`config.mk`:
```
export PLATFORM = asap7
export DESIGN_NAME = sram_rr_scheduler
export DESIGN_NICKNAME = d
export VERILOG_FILES = /design/src/rtl/sram_rr_scheduler.sv
export SDC_FILE = /design/constraint.sdc
export NUM_CORES = 1
export LEC_CHECK = 0
export ABC_CLOCK_PERIOD_IN_PS = 800
export BUFFER_PORTS_ARGS = -buffer_cell BUFx4_ASAP7_75t_R
export CAP_MARGIN = 20
export CORE_MARGIN = 2.5
export CORE_UTILIZATION = 53
export CORNER = TC
export CTS_CLUSTER_DIAMETER = 10
export DETAILED_ROUTE_END_ITERATION = 12
export GPL_TIMING_DRIVEN = 0
export MAX_ROUTING_LAYER = M5
export PLACE_DENSITY_LB_ADDON = 0.3
export SYNTH_ARGS = -nofsm -noshare
export SYNTH_HDL_FRONTEND = slang
export SYNTH_SLANG_ARGS = --single-unit
```
`constraint.sdc`:
```
# times in ps, capacitances in fF
create_clock -name sram_clock -period 800 [get_ports sram_clock]
set_clock_uncertainty 10 [all_clocks]
set_input_delay 40 -clock sram_clock [delete_from_list [all_inputs] [get_ports sram_clock]]
set_output_delay 40 -clock sram_clock [all_outputs]
set_load 1 [all_outputs]
```
`src/rtl/sram_rr_scheduler.sv`:
```
// -----------------------------------------------------------------------------
// sram_rr_scheduler
//   Round-robin arbiter that shares one SRAM command port between two write
//   channels (W0, W1) and two read channels (R0, R1). Commands pass through a
//   single command register (CR). In-flight reads are tracked by an in-order
//   tag queue, so returned data is steered to the read channel that asked.
//
// Handshake semantics (all interfaces):
//   - FIFO side: *_valid means "FIFO not empty, head word visible"; *_ready
//     is a one-cycle pop strobe issued only in the cycle the channel is
//     granted.
//   - SRAM side: a command transfers on a rising edge where sram_addr_valid
//     and sram_ready are both 1. While valid is high and ready is low, the
//     command fields are held stable.
//
// Ports:
//   sram_clock, reset          clock, synchronous active-high reset
//   w0_*/w1_*                  write FIFOs {mask[53:50], addr[49:32], data}
//   r0_req_*/r1_req_*          read-address FIFOs
//   r0_resp_*/r1_resp_*        response FIFO write side (+ almost-full)
//   sram_*                     SRAM command / read-data port
//   err_unexpected             sticky: read data arrived with no tag queued
// -----------------------------------------------------------------------------
module sram_rr_scheduler #(
  parameter int MAX_OUTSTANDING = 4
) (
  input  logic        sram_clock,
  input  logic        reset,
  input  logic        w0_valid,
  output logic        w0_ready,
  input  logic [53:0] w0_data,
  input  logic        w1_valid,
  output logic        w1_ready,
  input  logic [53:0] w1_data,
  input  logic        r0_req_valid,
  output logic        r0_req_ready,
  input  logic [17:0] r0_req_addr,
  input  logic        r1_req_valid,
  output logic        r1_req_ready,
  input  logic [17:0] r1_req_addr,
  input  logic        r0_resp_afull,
  output logic        r0_resp_valid,
  output logic [31:0] r0_resp_data,
  input  logic        r1_resp_afull,
  output logic        r1_resp_valid,
  output logic [31:0] r1_resp_data,
  output logic        sram_addr_valid,
  input  logic        sram_ready,
  output logic [17:0] sram_addr,
  output logic [31:0] sram_data_in,
  output logic [3:0]  sram_write_mask,
  input  logic [31:0] sram_data_out,
  input  logic        sram_data_out_valid,
  output logic        err_unexpected
);

  localparam int TAG_AW = $clog2(MAX_OUTSTANDING);
  localparam int CNT_W  = TAG_AW + 1;

  // Ring index: 0=W0, 1=W1, 2=R0, 3=R1. Bit 1 set means a read channel,
  // bit 0 selects channel 0/1 within the pair.
  logic [1:0]        r_ptr;
  logic              r_cr_full;
  logic [17:0]       r_cr_addr;
  logic [31:0]       r_cr_data;
  logic [3:0]        r_cr_mask;
  logic              r_tags [MAX_OUTSTANDING];
  logic [TAG_AW-1:0] r_tag_wr;
  logic [TAG_AW-1:0] r_tag_rd;
  logic [CNT_W-1:0]  r_tag_cnt;
  logic              r_resp_v0;
  logic              r_resp_v1;
  logic [31:0]       r_resp_data;
  logic              r_err;

  logic              w_loadable;
  logic              w_tag_room;
  logic [3:0]        w_elig;
  logic              w_grant_any;
  logic [1:0]        w_grant_idx;
  logic [3:0]        w_gnt;
  logic              w_is_read;
  logic [53:0]       w_wentry;
  logic [17:0]       w_raddr;
  logic              w_load;
  logic              w_push;
  logic              w_pop;
  logic              w_head_tag;

  // CR can take a new command when empty or when its current one leaves now.
  assign w_loadable = ~r_cr_full | sram_ready;
  // Occupancy is judged before this cycle's push/pop.
  assign w_tag_room = (r_tag_cnt < CNT_W'(MAX_OUTSTANDING));

  assign w_elig[0] = w0_valid;
  assign w_elig[1] = w1_valid;
  assign w_elig[2] = r0_req_valid & ~r0_resp_afull & w_tag_room;
  assign w_elig[3] = r1_req_valid & ~r1_resp_afull & w_tag_room;

  // First eligible channel at or after the pointer wins.
  always_comb begin
    w_grant_any = 1'b0;
    w_grant_idx = 2'd0;
    for (int i = 0; i < 4; i++) begin
      if (!w_grant_any && w_elig[r_ptr + 2'(i)]) begin
        w_grant_any = 1'b1;
        w_grant_idx = r_ptr + 2'(i);
      end
    end
    w_grant_any = w_grant_any & w_loadable & ~reset;
  end

  assign w_gnt        = w_grant_any ? (4'b0001 << w_grant_idx) : 4'b0000;
  assign w0_ready     = w_gnt[0];
  assign w1_ready     = w_gnt[1];
  assign r0_req_ready = w_gnt[2];
  assign r1_req_ready = w_gnt[3];

  assign w_is_read = w_grant_idx[1];
  assign w_wentry  = w_grant_idx[0] ? w1_data : w0_data;
  assign w_raddr   = w_grant_idx[0] ? r1_req_addr : r0_req_addr;
  // A zero-mask write is popped and consumes its turn but never reaches SRAM.
  assign w_load    = w_grant_any & (w_is_read | (w_wentry[53:50] != 4'b0000));
  assign w_push    = w_grant_any & w_is_read;
  assign w_pop     = sram_data_out_valid & (r_tag_cnt != '0);
  assign w_head_tag = r_tags[r_tag_rd];

  always_ff @(posedge sram_clock) begin
    if (reset) begin
      r_ptr       <= 2'd0;
      r_cr_full   <= 1'b0;
      r_cr_addr   <= '0;
      r_cr_data   <= '0;
      r_cr_mask   <= '0;
      r_tag_wr    <= '0;
      r_tag_rd    <= '0;
      r_tag_cnt   <= '0;
      r_resp_v0   <= 1'b0;
      r_resp_v1   <= 1'b0;
      r_resp_data <= '0;
      r_err       <= 1'b0;
    end else begin
      if (w_grant_any) begin
        r_ptr <= w_grant_idx + 2'd1;
      end
      if (w_loadable) begin
        r_cr_full <= w_load;
        if (w_load) begin
          if (w_is_read) begin
            r_cr_addr <= w_raddr;
            r_cr_data <= 32'd0;
            r_cr_mask <= 4'b0000;
          end else begin
            r_cr_addr <= w_wentry[49:32];
            r_cr_data <= w_wentry[31:0];
            r_cr_mask <= w_wentry[53:50];
          end
        end
      end
      case ({w_push, w_pop})
        2'b10:   r_tag_cnt <= r_tag_cnt + CNT_W'(1);
        2'b01:   r_tag_cnt <= r_tag_cnt - CNT_W'(1);
        default: r_tag_cnt <= r_tag_cnt;
      endcase
      if (w_push) begin
        r_tag_wr <= r_tag_wr + TAG_AW'(1);
      end
      if (w_pop) begin
        r_tag_rd <= r_tag_rd + TAG_AW'(1);
      end
      r_resp_v0 <= w_pop & ~w_head_tag;
      r_resp_v1 <= w_pop & w_head_tag;
      if (sram_data_out_valid) begin
        r_resp_data <= sram_data_out;
      end
      if (sram_data_out_valid && (r_tag_cnt == '0)) begin
        r_err <= 1'b1;
      end
    end
  end

  // Tag storage needs no reset: entries are only read behind the count.
  always_ff @(posedge sram_clock) begin
    if (w_push) begin
      r_tags[r_tag_wr] <= w_grant_idx[0];
    end
  end

  assign sram_addr_valid = r_cr_full;
  assign sram_addr       = r_cr_addr;
  assign sram_data_in    = r_cr_data;
  assign sram_write_mask = r_cr_mask;
  assign r0_resp_valid   = r_resp_v0;
  assign r1_resp_valid   = r_resp_v1;
  assign r0_resp_data    = r_resp_data;
  assign r1_resp_data    = r_resp_data;
  assign err_unexpected  = r_err;

endmodule

```
==> results of run 1 <==
-- cell usage in the layout, fill, tap and decap left out, drive strengths merged --
cell type,n
AND2,34
AND3,31
AND4,30
AO21,96
AO22,1
AO31,1
AO33,1
AOI21,28
AOI211,18
AOI22,1
BUF,513
CKINVDC,3
DFFHQN,105
INV,112
NAND2,40
NAND3,2
NOR2,18
OA21,6
OA211,38
OAI21,38
OAI22,22
OR2,21
OR3,6
OR4,5
XNOR2,3
XOR2,1
-- power breakdown --
part / total (W) / internal (W) / switching [W]
logic: 0.000199 / 0.000114 / 0.0000850
clock network: 0.000101 / 0.0000390 / 0.0000618
registers: 0.000195 / 0.000182 / 0.0000130
total: 0.000495 / 0.000335 / 0.000160
-- layer usage --
layer	up-vias	global-route usage
M7	-	-
M6	0	-
M5	0	0.0669
M4	194	0.0756
M3	695	0.217
M2	4356	0.206
M1	3329	-
-- cells by family after synthesis --
kind of cell,count (synthesis),share of synthesized area
compound gates,250,0.317
xor+xnor,4,0.00722
flops,105,0.344
buf+inv,202,0.138
simple gates,187,0.194
-- through the flow --
step	setup WS (ps)	cell area [um2]	hold slack, ps	power [W]	utilization
final	320	133	1.32	0.000495	0.814
after global routing	303	133	-0.399	0.000509	0.814
after CTS	318	132	0.0142	0.000492	0.806
after detailed placement	400	123	41.9	0.000388	0.753
after global placement	403	123	41.3	0.000386	0.753
after floorplan	455	88.9	38.2	0.000312	-
-- worst max path at each step --
stage / depth (start not counted) / endpoint / start / slack, ps
final: 9 / r1_req_ready / r_tag_cnt[2] / 320
after floorplan: 8 / r1_req_ready / r_tag_cnt[2] / 455
after global placement: 9 / r1_req_ready / r_tag_cnt[2] / 403
after global routing: 9 / r1_req_ready / r_tag_cnt[2] / 303
after detailed placement: 9 / r1_req_ready / r_tag_cnt[2] / 400
after CTS: 9 / r1_req_ready / r_tag_cnt[2] / 318
-- worst reg2reg max path, stage by stage (launching register included) --
cell and delay, ps:
DFFHQNx1 59, BUFx6f 24, INVx4 10, OR4x1 48, NAND3x1 38, AND3x1 31
BUFx2 33, BUFx2 41, AND2x2 29, AOI21x1 9, BUFx2 23, OAI22x1 15
-- layout make-up --
| class | count | area share |
|---|---|---|
| Inverter | 109 | 0.0361 |
| Clock buffer | 10 | 0.0102 |
| Buffer | 93 | 0.0560 |
| Multi-Input combinational cell | 441 | 0.345 |
| Clock inverter | 6 | 0.00996 |
| Sequential cell | 105 | 0.230 |
| Tap cell | 94 | 0.0206 |
| Timing Repair Buffer | 410 | 0.292 |
-- sequential cells by signal, summed over array words and instances (netlist names), named ones only --
signal and count:
r_tag_rd 2, r0_resp_data 32, sram_write_mask 4, err_unexpected 1
sram_addr 18, sram_data_in 32, r_tag_cnt 3, r0_resp_valid 1
r_ptr 2, sram_addr_valid 1, r_tags 4, r_tag_wr 2
r1_resp_valid 1
-- what timing repair did --
item | CTS | global route
setup buffers | 0 | 0
hold buffers | 84 | 16
hold endpoints to repair | 59 | 12
==> impl_metrics.py, run 1 <==
metrics = {
    "outcome": {
        "status": "finished, final reports clean",
    },
    "global_routing": {
        "grt_pass1_wl_um": 4610,
        "first_global_vias": 8191,
        "grt-ovfl-total": 0,
        "grt_max_degree": 21,
        "grtUsageTotal": 0.149,
    },
    "flow_run": {
        "cap_violations": 0,
    },
    "synth": {
        "synth-seq-area-share": 0.344,
        "synth_nets": 934,
        "yosys_warnings": 1,
        "yosysTopAreaCell": "DFFHQNx1",
        "synth_area_um2": 88.9,
        "syn_inst": 748,
        "async_flop_share": 0,
        "synth_area_leaders": "DFFHQNx1 34%, AO21x1 9.4%, BUFx2 6.7%",
        "ys_seq_elements": 105,
        "synth_top_area_frac": 0.344,
        "synth_area_per_cell_um2": 0.119,
        "yosysMostFrequentCell": "INVx1",
        "yosysUniqueCellTypes": 31,
        "synth_commonest_cells": "108 x INVx1, 105 x DFFHQNx1, 96 x AO21x1",
        "ys.flop_type": "DFFHQNx1",
    },
    "worst_setup_path": {
        "path_common_cell": "BUFx2",
        "start_kind": "register",
        "crit_buf_inv": 5,
        "crit_slowest_cell": "DFFHQNx1",
        "reg2reg_slack_ps": 417,
        "rr_worst_depth": 11,
        "cp.required_ps": 750,
        "timing.rr.end": "sram_data_in[26]",
        "cp_max_fo": 10,
        "cp_top_family": "buffers and inverters",
        "max_stage_delay_ps": 59,
        "r2r-start": "r_tag_cnt[2]",
        "cp.arrival_ps": 430,
        "worstPathCellList": "BUFx6f > INVx4 > OR4x1 > AND3x1 > OR3x1 > BUFx2 > BUFx2 > AND2x2 > BUFx4",
        "path_class": "register to primary output",
        "cp-end-kind": "primary output",
    },
    "detailed_routing": {
        "avgRoutedWirePerCell_um": 2.49,
        "drt-initial-drc-count": 187,
        "highest_layer": "M5",
        "drcViolationCount": 0,
        "wirelength_um": 3160,
        "detail-route-antenna-nets": 0,
        "m4_length_um": 517,
        "routed_via_density": 6.76,
        "firstDrtPassIters": 4,
        "wl_m2_um": 942,
        "vias": 8574,
        "wl_m3_um": 1400,
    },
    "sta": {
        "hold_violations": 0,
        "worst_pin_slew_ps": 83.3,
        "fin_setup_tns_ps": 0,
        "relSlewSlack": 0.740,
        "finalMaxSlewViolations": 0,
        "layout_worst_path_cycle_share": 0.599,
        "finalCriticalPeriod_ps": 480,
        "grt_setup_unrepaired": "false",
        "setup_viol": 0,
        "fmax_ghz": 2.09,
    },
    "place": {
        "dp_cells": 1152,
        "hpwl_um": 2510,
        "gp_congestion": 0.659,
        "port_buffers": 310,
    },
    "worst_hold_path": {
        "hold_class": "primary input to register",
        "hold-path-cell-count": 4,
        "worstHoldEndpoint": "sram_addr[5]",
        "worstHoldStart": "w1_data[37]",
    },
    "floorplanning": {
        "die-area_um2": 322,
        "core-area_um2": 164,
        "die_w_um": 18.0,
        "initial_core_util": 0.543,
        "rows": 47,
        "dieHeight_um": 18.0,
        "ios": 312,
    },
    "cts": {
        "insertion_delay_ps": 71,
        "cts_buffer_depth": 2,
        "numCtsBuffers": 9,
        "cts-root-buf": "BUFx4",
        "cts_tree": "built",
        "clkSinkCount": 105,
        "cts_max_level": 3,
        "clk_pin_slew_worst_paths_ps": 34,
        "cts_resized": 0,
    },
    "finish": {
        "multi_input_area_um2": 46.0,
        "n_antenna_cell": 0,
        "fillCellCount": 746,
        "nets": 1355,
        "regArea_um2": 30.6,
        "drive_gt1_frac": 0.534,
        "fin_cells": 1268,
        "synthToLayoutAreaGrowth_pct": 49.9,
    },
    "power": {
        "vdd_ir_drop_max_uv": 1600,
        "p_per_area_nw_per_um2": 3710,
        "p_leak_nw": 124,
    },
}
No activity file was read; power rests on OpenSTA's default activity.
==> run 2: changes to the inputs <==
- ABC_AREA: not set -> 1
- ABC_CLOCK_PERIOD_IN_PS: 800 -> 490
- CORE_UTILIZATION: 53 -> 51
- clock period: 800 -> 490 ps (I/O delays scaled with it)
==> run 2 against run 1 <==
Worst setup slack worse by 300 ps. Sequential share of layout area shrank 1.5 points. Non-clock buffer count unchanged. Final area rose by 6.9%. Routed wire length fell by 4.7%. Global-route usage decreased by 1.9 points. Hold slack better by 1.2 ps. Utilization down 4.7 points. Via count increased by 0.27%. First-iteration DRC count is 28% lower. Synthesized cell count rose by 15%.
==> impl_metrics.py, run 2 <==
metrics = {
    "detailed_routing": {
        "wl_m2_um": 943,
        "detail-route-antenna-nets": 0,
        "drcViolationCount": 0,
        "m4_length_um": 449,
        "firstDrtPassIters": 4,
        "drt-initial-drc-count": 134,
        "routed_via_density": 6.19,
        "wl_m3_um": 1370,
        "avgRoutedWirePerCell_um": 2.17,
        "wirelength_um": 3010,
        "vias": 8597,
    },
    "synth": {
        "synth_top_area_frac": 0.313,
        "synth-seq-area-share": 0.313,
        "async_flop_share": 0,
        "yosys_warnings": 1,
        "synth_area_per_cell_um2": 0.114,
        "synth_area_um2": 97.9,
        "yosysMostFrequentCell": "INVx1",
        "ys_seq_elements": 105,
        "yosysUniqueCellTypes": 29,
        "synth_commonest_cells": "116 x INVx1, 105 x DFFHQNx1, 92 x NAND2x1",
        "synth_area_leaders": "DFFHQNx1 31%, AOI21x1 8.3%, NAND2x1 8.2%",
        "syn_inst": 857,
        "yosysTopAreaCell": "DFFHQNx1",
        "ys.flop_type": "DFFHQNx1",
        "synth_nets": 1043,
    },
    "cts": {
        "insertion_delay_ps": 67,
        "cts_tree": "built",
        "cts_max_level": 3,
        "cts_buffer_depth": 2,
        "cts-root-buf": "BUFx4",
        "clk_pin_slew_worst_paths_ps": 30,
        "clkSinkCount": 105,
        "numCtsBuffers": 9,
    },
    "floorplanning": {
        "rows": 50,
        "ios": 312,
        "die-area_um2": 356,
        "initial_core_util": 0.527,
        "die_w_um": 18.9,
        "dieHeight_um": 18.9,
        "core-area_um2": 186,
    },
    "place": {
        "placed_area_um2": 132,
        "hpwl_um": 2470,
        "gp_congestion": 0.595,
        "port_buffers": 309,
        "dp_slack_ps": 11.7,
        "dp_cells": 1266,
    },
    "worst_setup_path": {
        "cp.required_ps": 456,
        "cp.arrival_ps": 439,
        "cp-end-kind": "primary output",
        "cp_max_fo": 10,
        "reg2reg_slack_ps": 21,
        "path_class": "register to primary output",
        "start_kind": "register",
    },
    "global_routing": {
        "grt-ovfl-total": 0,
        "grtUsageTotal": 0.130,
        "first_global_vias": 8385,
        "grt_pass1_wl_um": 4560,
        "grt_max_degree": 18,
    },
    "sta": {
        "fmax_ghz": 2.11,
        "fin_ws_ps": 16.4,
        "hold_violations": 0,
        "finalCriticalPeriod_ps": 474,
        "worst_pin_slew_ps": 76.5,
        "holdWs_ps": 2.57,
        "grt_setup_unrepaired": "true",
        "fin_setup_tns_ps": 0,
        "layout_worst_path_cycle_share": 0.966,
        "setup_viol": 0,
        "relSlewSlack": 0.761,
        "finalMaxSlewViolations": 0,
    },
    "finish": {
        "multi_input_area_um2": 54.8,
        "final_cell_mix": "320 x BUFx4, 170 x BUFx2, 116 x INVx1, 105 x DFFHQNx1, 91 x NAND2x1",
        "mostFrequentLayoutCell": "BUFx4",
        "final_cell_area_um2": 142,
        "nets": 1470,
        "synthToLayoutAreaGrowth_pct": 45.4,
        "fillCellCount": 966,
        "regArea_um2": 30.6,
        "drive_gt1_frac": 0.538,
        "fin_cells": 1389,
        "n_antenna_cell": 0,
    },
    "power": {
        "p_per_area_nw_per_um2": 11000,
        "p_leak_nw": 135,
        "vdd_ir_drop_max_uv": 3950,
    },
    "worst_hold_path": {
        "hold_class": "primary input to register",
    },
    "flow_run": {
        "cap_violations": 0,
    },
    "outcome": {
        "status": "finished, final reports clean",
    },
}
==> run 2: cell count changes after synthesis, moves of 21 or more <==
| cell | change |
|---|---|
| AND3x1 | -21 |
| AOI21x1 | +42 |
| OAI21x1 | +30 |
| AND4x1 | -30 |
| NAND2x1 | +53 |
| OA211x2 | -37 |
| NOR2x1 | +33 |
| OAI22x1 | -21 |
| AND2x2 | +34 |
| OA21x2 | +66 |
==> run 2: layout make-up <==
type                            instances  area share
Tap cell                              100      0.0205
Multi-Input combinational cell        545       0.385
Timing Repair Buffer                  417       0.278
Clock buffer                           12     0.00921
Buffer                                 86      0.0511
Clock inverter                          4     0.00430
Sequential cell                       105       0.215
Inverter                              120      0.0374
==> run 2: per-stage QoR <==
| step | utilization | power (W) |
|---|---|---|
| 2_1_floorplan | - | 0.00117 |
| 3_3_place_gp | 0.712 | 0.00138 |
| 3_5_place_dp | 0.712 | 0.00139 |
| 4_1_cts | 0.764 | 0.00155 |
| 5_1_grt | 0.766 | 0.00162 |
| 6_report | 0.766 | 0.00156 |
==> run 2: what timing repair did <==
item | in CTS | in global routing
setup buffers | 2 | 4
endpoints found under the setup margin | 4 | 24
hold buffers | 102 | 0
endpoints found under the hold margin | 56 | 0
pin swaps | 1 | 2
gates cloned | 0 | 0
gates resized for setup | 1 | 5
==> run 2: kinds of logic (layout without fill, tap and decap cells) <==
logic type,count (synthesis),count (layout),share of synthesized area
compound gates,289,289,0.311
xor+xnor,4,4,0.00655
buf+inv,207,639,0.128
flops,105,105,0.313
simple gates,252,252,0.241
==> run 2: where the power goes <==
part | switching (W) | internal [W] | leakage [nW] | total [W]
registers | 0.0000202 | 0.000346 | 23.6 | 0.000367
logic | 0.000561 | 0.000492 | 109 | 0.00105
clock network | 0.0000896 | 0.0000528 | 2.09 | 0.000142
total | 0.000671 | 0.000891 | 135 | 0.00156
==> run 2: worst paths after layout <==
| path | from | to | cells after the start |
|---|---|---|---|
| max | r_ptr[0] | w1_ready | 12 |
| min | w0_data[50] | sram_write_mask[0] | 5 |
| max reg2reg | r_ptr[0] | sram_data_in[16] | 17 |
| min reg2reg | sram_data_in[31] | sram_data_in[31] | 3 |
==> run 2: per-layer routing <==
metal  up-vias  part of all wire  GRT usage
M7           -                 0          -
M1        3532                 -          -
M4         204              0.15     0.0756
M6           0                 0          -
M5           0             0.084     0.0473
M2        4344              0.31      0.174
M3         517              0.45      0.196
==> run 2: worst max-delay path, stage by stage (launching register included) <==
cell and delay [ps]:
DFFHQNx1 64, BUFx12f 27, XOR2x2 45, INVx2 12
AND2x2 22, AOI21x1 24, NAND2x1 19, NAND2x1 18
INVx1 12, AOI21x1 21, BUFx2 47, NOR2x1 26
BUFx4 33
==> run 3: changes to the inputs <==
- ABC_AREA: 1 -> not set
- CORE_UTILIZATION: 51 -> 49
==> run 3 against run 2 <==
Sequential cell count unchanged. Fmax increased by 2.0%. Worst setup slack improved by 9.1 ps. Critical path type unchanged. Count of clock-buffer cells in the layout unchanged. Combinational power decreased by 67%.
==> impl_metrics.py, run 3 (same netlist as run 1, synthesis figures left out) <==
metrics = {
    "outcome": {
        "status": "finished, final reports clean",
    },
    "sta": {
        "relSlewSlack": 0.729,
        "layout_worst_path_cycle_share": 0.948,
        "fmax_ghz": 2.15,
        "worst_pin_slew_ps": 86.7,
        "finalMaxSlewViolations": 0,
        "fin_setup_tns_ps": 0,
        "grt_setup_unrepaired": "false",
        "setup_viol": 0,
        "finalCriticalPeriod_ps": 464,
        "hold_violations": 0,
    },
    "finish": {
        "n_antenna_cell": 0,
        "nets": 1434,
        "final_cell_mix": "319 x BUFx4, 262 x BUFx2, 108 x INVx1, 105 x DFFHQNx1, 96 x AO21x1",
        "final_cell_area_um2": 139,
        "drive_gt1_frac": 0.563,
        "mostFrequentLayoutCell": "BUFx4",
        "synthToLayoutAreaGrowth_pct": 56.0,
    },
    "detailed_routing": {
        "wirelength_um": 3230,
        "detail-route-antenna-nets": 0,
        "wl_m3_um": 1440,
        "vias": 8957,
        "m4_length_um": 491,
        "drt-initial-drc-count": 144,
        "firstDrtPassIters": 4,
        "drcViolationCount": 0,
        "avgRoutedWirePerCell_um": 2.39,
        "wl_m2_um": 980,
        "routed_via_density": 6.63,
    },
    "cts": {
        "cts_resized": 0,
        "numCtsBuffers": 9,
        "cts_buffer_depth": 2,
        "insertion_delay_ps": 67,
        "clkSinkCount": 105,
        "clk_pin_slew_worst_paths_ps": 33,
        "cts_max_level": 3,
        "cts_tree": "built",
        "cts-root-buf": "BUFx4",
    },
    "power": {
        "vdd_ir_drop_max_uv": 2390,
        "p_per_area_nw_per_um2": 5930,
        "p_leak_nw": 130,
        "power_w": 0.000822,
    },
    "worst_setup_path": {
        "cp.arrival_ps": 430,
        "cp.required_ps": 456,
        "start_kind": "register",
        "cp_max_fo": 10,
        "path_class": "register to primary output",
        "cp-end-kind": "primary output",
    },
    "floorplanning": {
        "rows": 49,
        "die-area_um2": 341,
        "dieHeight_um": 18.5,
        "ios": 312,
        "initial_core_util": 0.502,
        "die_w_um": 18.5,
        "core-area_um2": 177,
    },
    "global_routing": {
        "first_global_vias": 8565,
        "grt_pass1_wl_um": 4690,
        "grt_max_degree": 18,
        "grtUsageTotal": 0.142,
        "grt-ovfl-total": 0,
    },
    "place": {
        "port_buffers": 310,
        "gp_congestion": 0.619,
        "placed_area_um2": 123,
        "hpwl_um": 2470,
    },
    "worst_hold_path": {
        "hold_class": "primary input to register",
    },
    "flow_run": {
        "cap_violations": 0,
    },
}
run 3: changes by cell type in the layout (fill, tap and decap cells not counted), sizes merged, moves of 34 or more:
| cell | change |
|---|---|
| AOI21 | -42 |
| OA211 | +37 |
| AND2 | -34 |
| OA21 | -66 |
| NAND2 | -53 |
| BUF | +79 |
| NOR2 | -52 |
run 3: final cells by class:
type | count | area [um2]
clock buffers | 12 | 1.63
well taps | 98 | 2.86
clock inverters | 4 | 0.569
repair buffers | 489 | 44.7
inverters | 109 | 4.81
fillers | 803 | 38.5
plain buffers | 93 | 7.46
multi-input cells | 441 | 46.0
flip-flops and latches | 105 | 30.6
run 3: timing repair:
action                                 4_1_cts  5_1_grt
hold buffers                               168       11
endpoints found under the hold margin       73       11
setup buffers                                0        0
run 3: stage by stage:
stage                     hold slack, ps  worst slack [ps]  cells   util
after floorplan                     22.7               147    748      -
after global placement              41.4               106   1156  0.696
after detailed placement            41.9               104   1156  0.696
after CTS                          0.102              24.1   1340  0.778
after global routing               0.215              10.8   1351  0.783
final                               3.76              25.5   1351  0.783
run 3: layer usage:
metal / up-vias / part of all wire / global-route usage
M3: 682 / 0.45 / 0.210
M6: 0 / 0 / -
M5: 0 / 0.096 / 0.0591
M4: 219 / 0.15 / 0.0707
M2: 4569 / 0.30 / 0.198
M1: 3487 / - / -
M7: - / 0 / -
run 3: path summary, 6_finish.rpt:
path	endpoint	depth (start not counted)	slack, ps	start
min	sram_data_in[28]	5	4	w0_data[28]
min reg2reg	sram_data_in[13]	1	41	sram_data_in[13]
max	r1_req_ready	9	26	r_tag_cnt[2]
max reg2reg	sram_addr[17]	12	96	r_tag_cnt[2]
run 3: critical path, stage by stage, from the launching register on:
cell and delay, ps:
DFFHQNx1 59, BUFx6f 24, INVx4 9, OR4x1 48, AND3x1 26, OR3x1 44, BUFx2 44, BUFx2 47
AND2x2 32, BUFx4 27
run 3: where the power goes:
part,internal (W),leakage [nW],switching (W)
Sequential,0.000297,23.7,0.0000210
Combinational,0.000200,103,0.000145
Clock,0.0000687,2.59,0.0000897
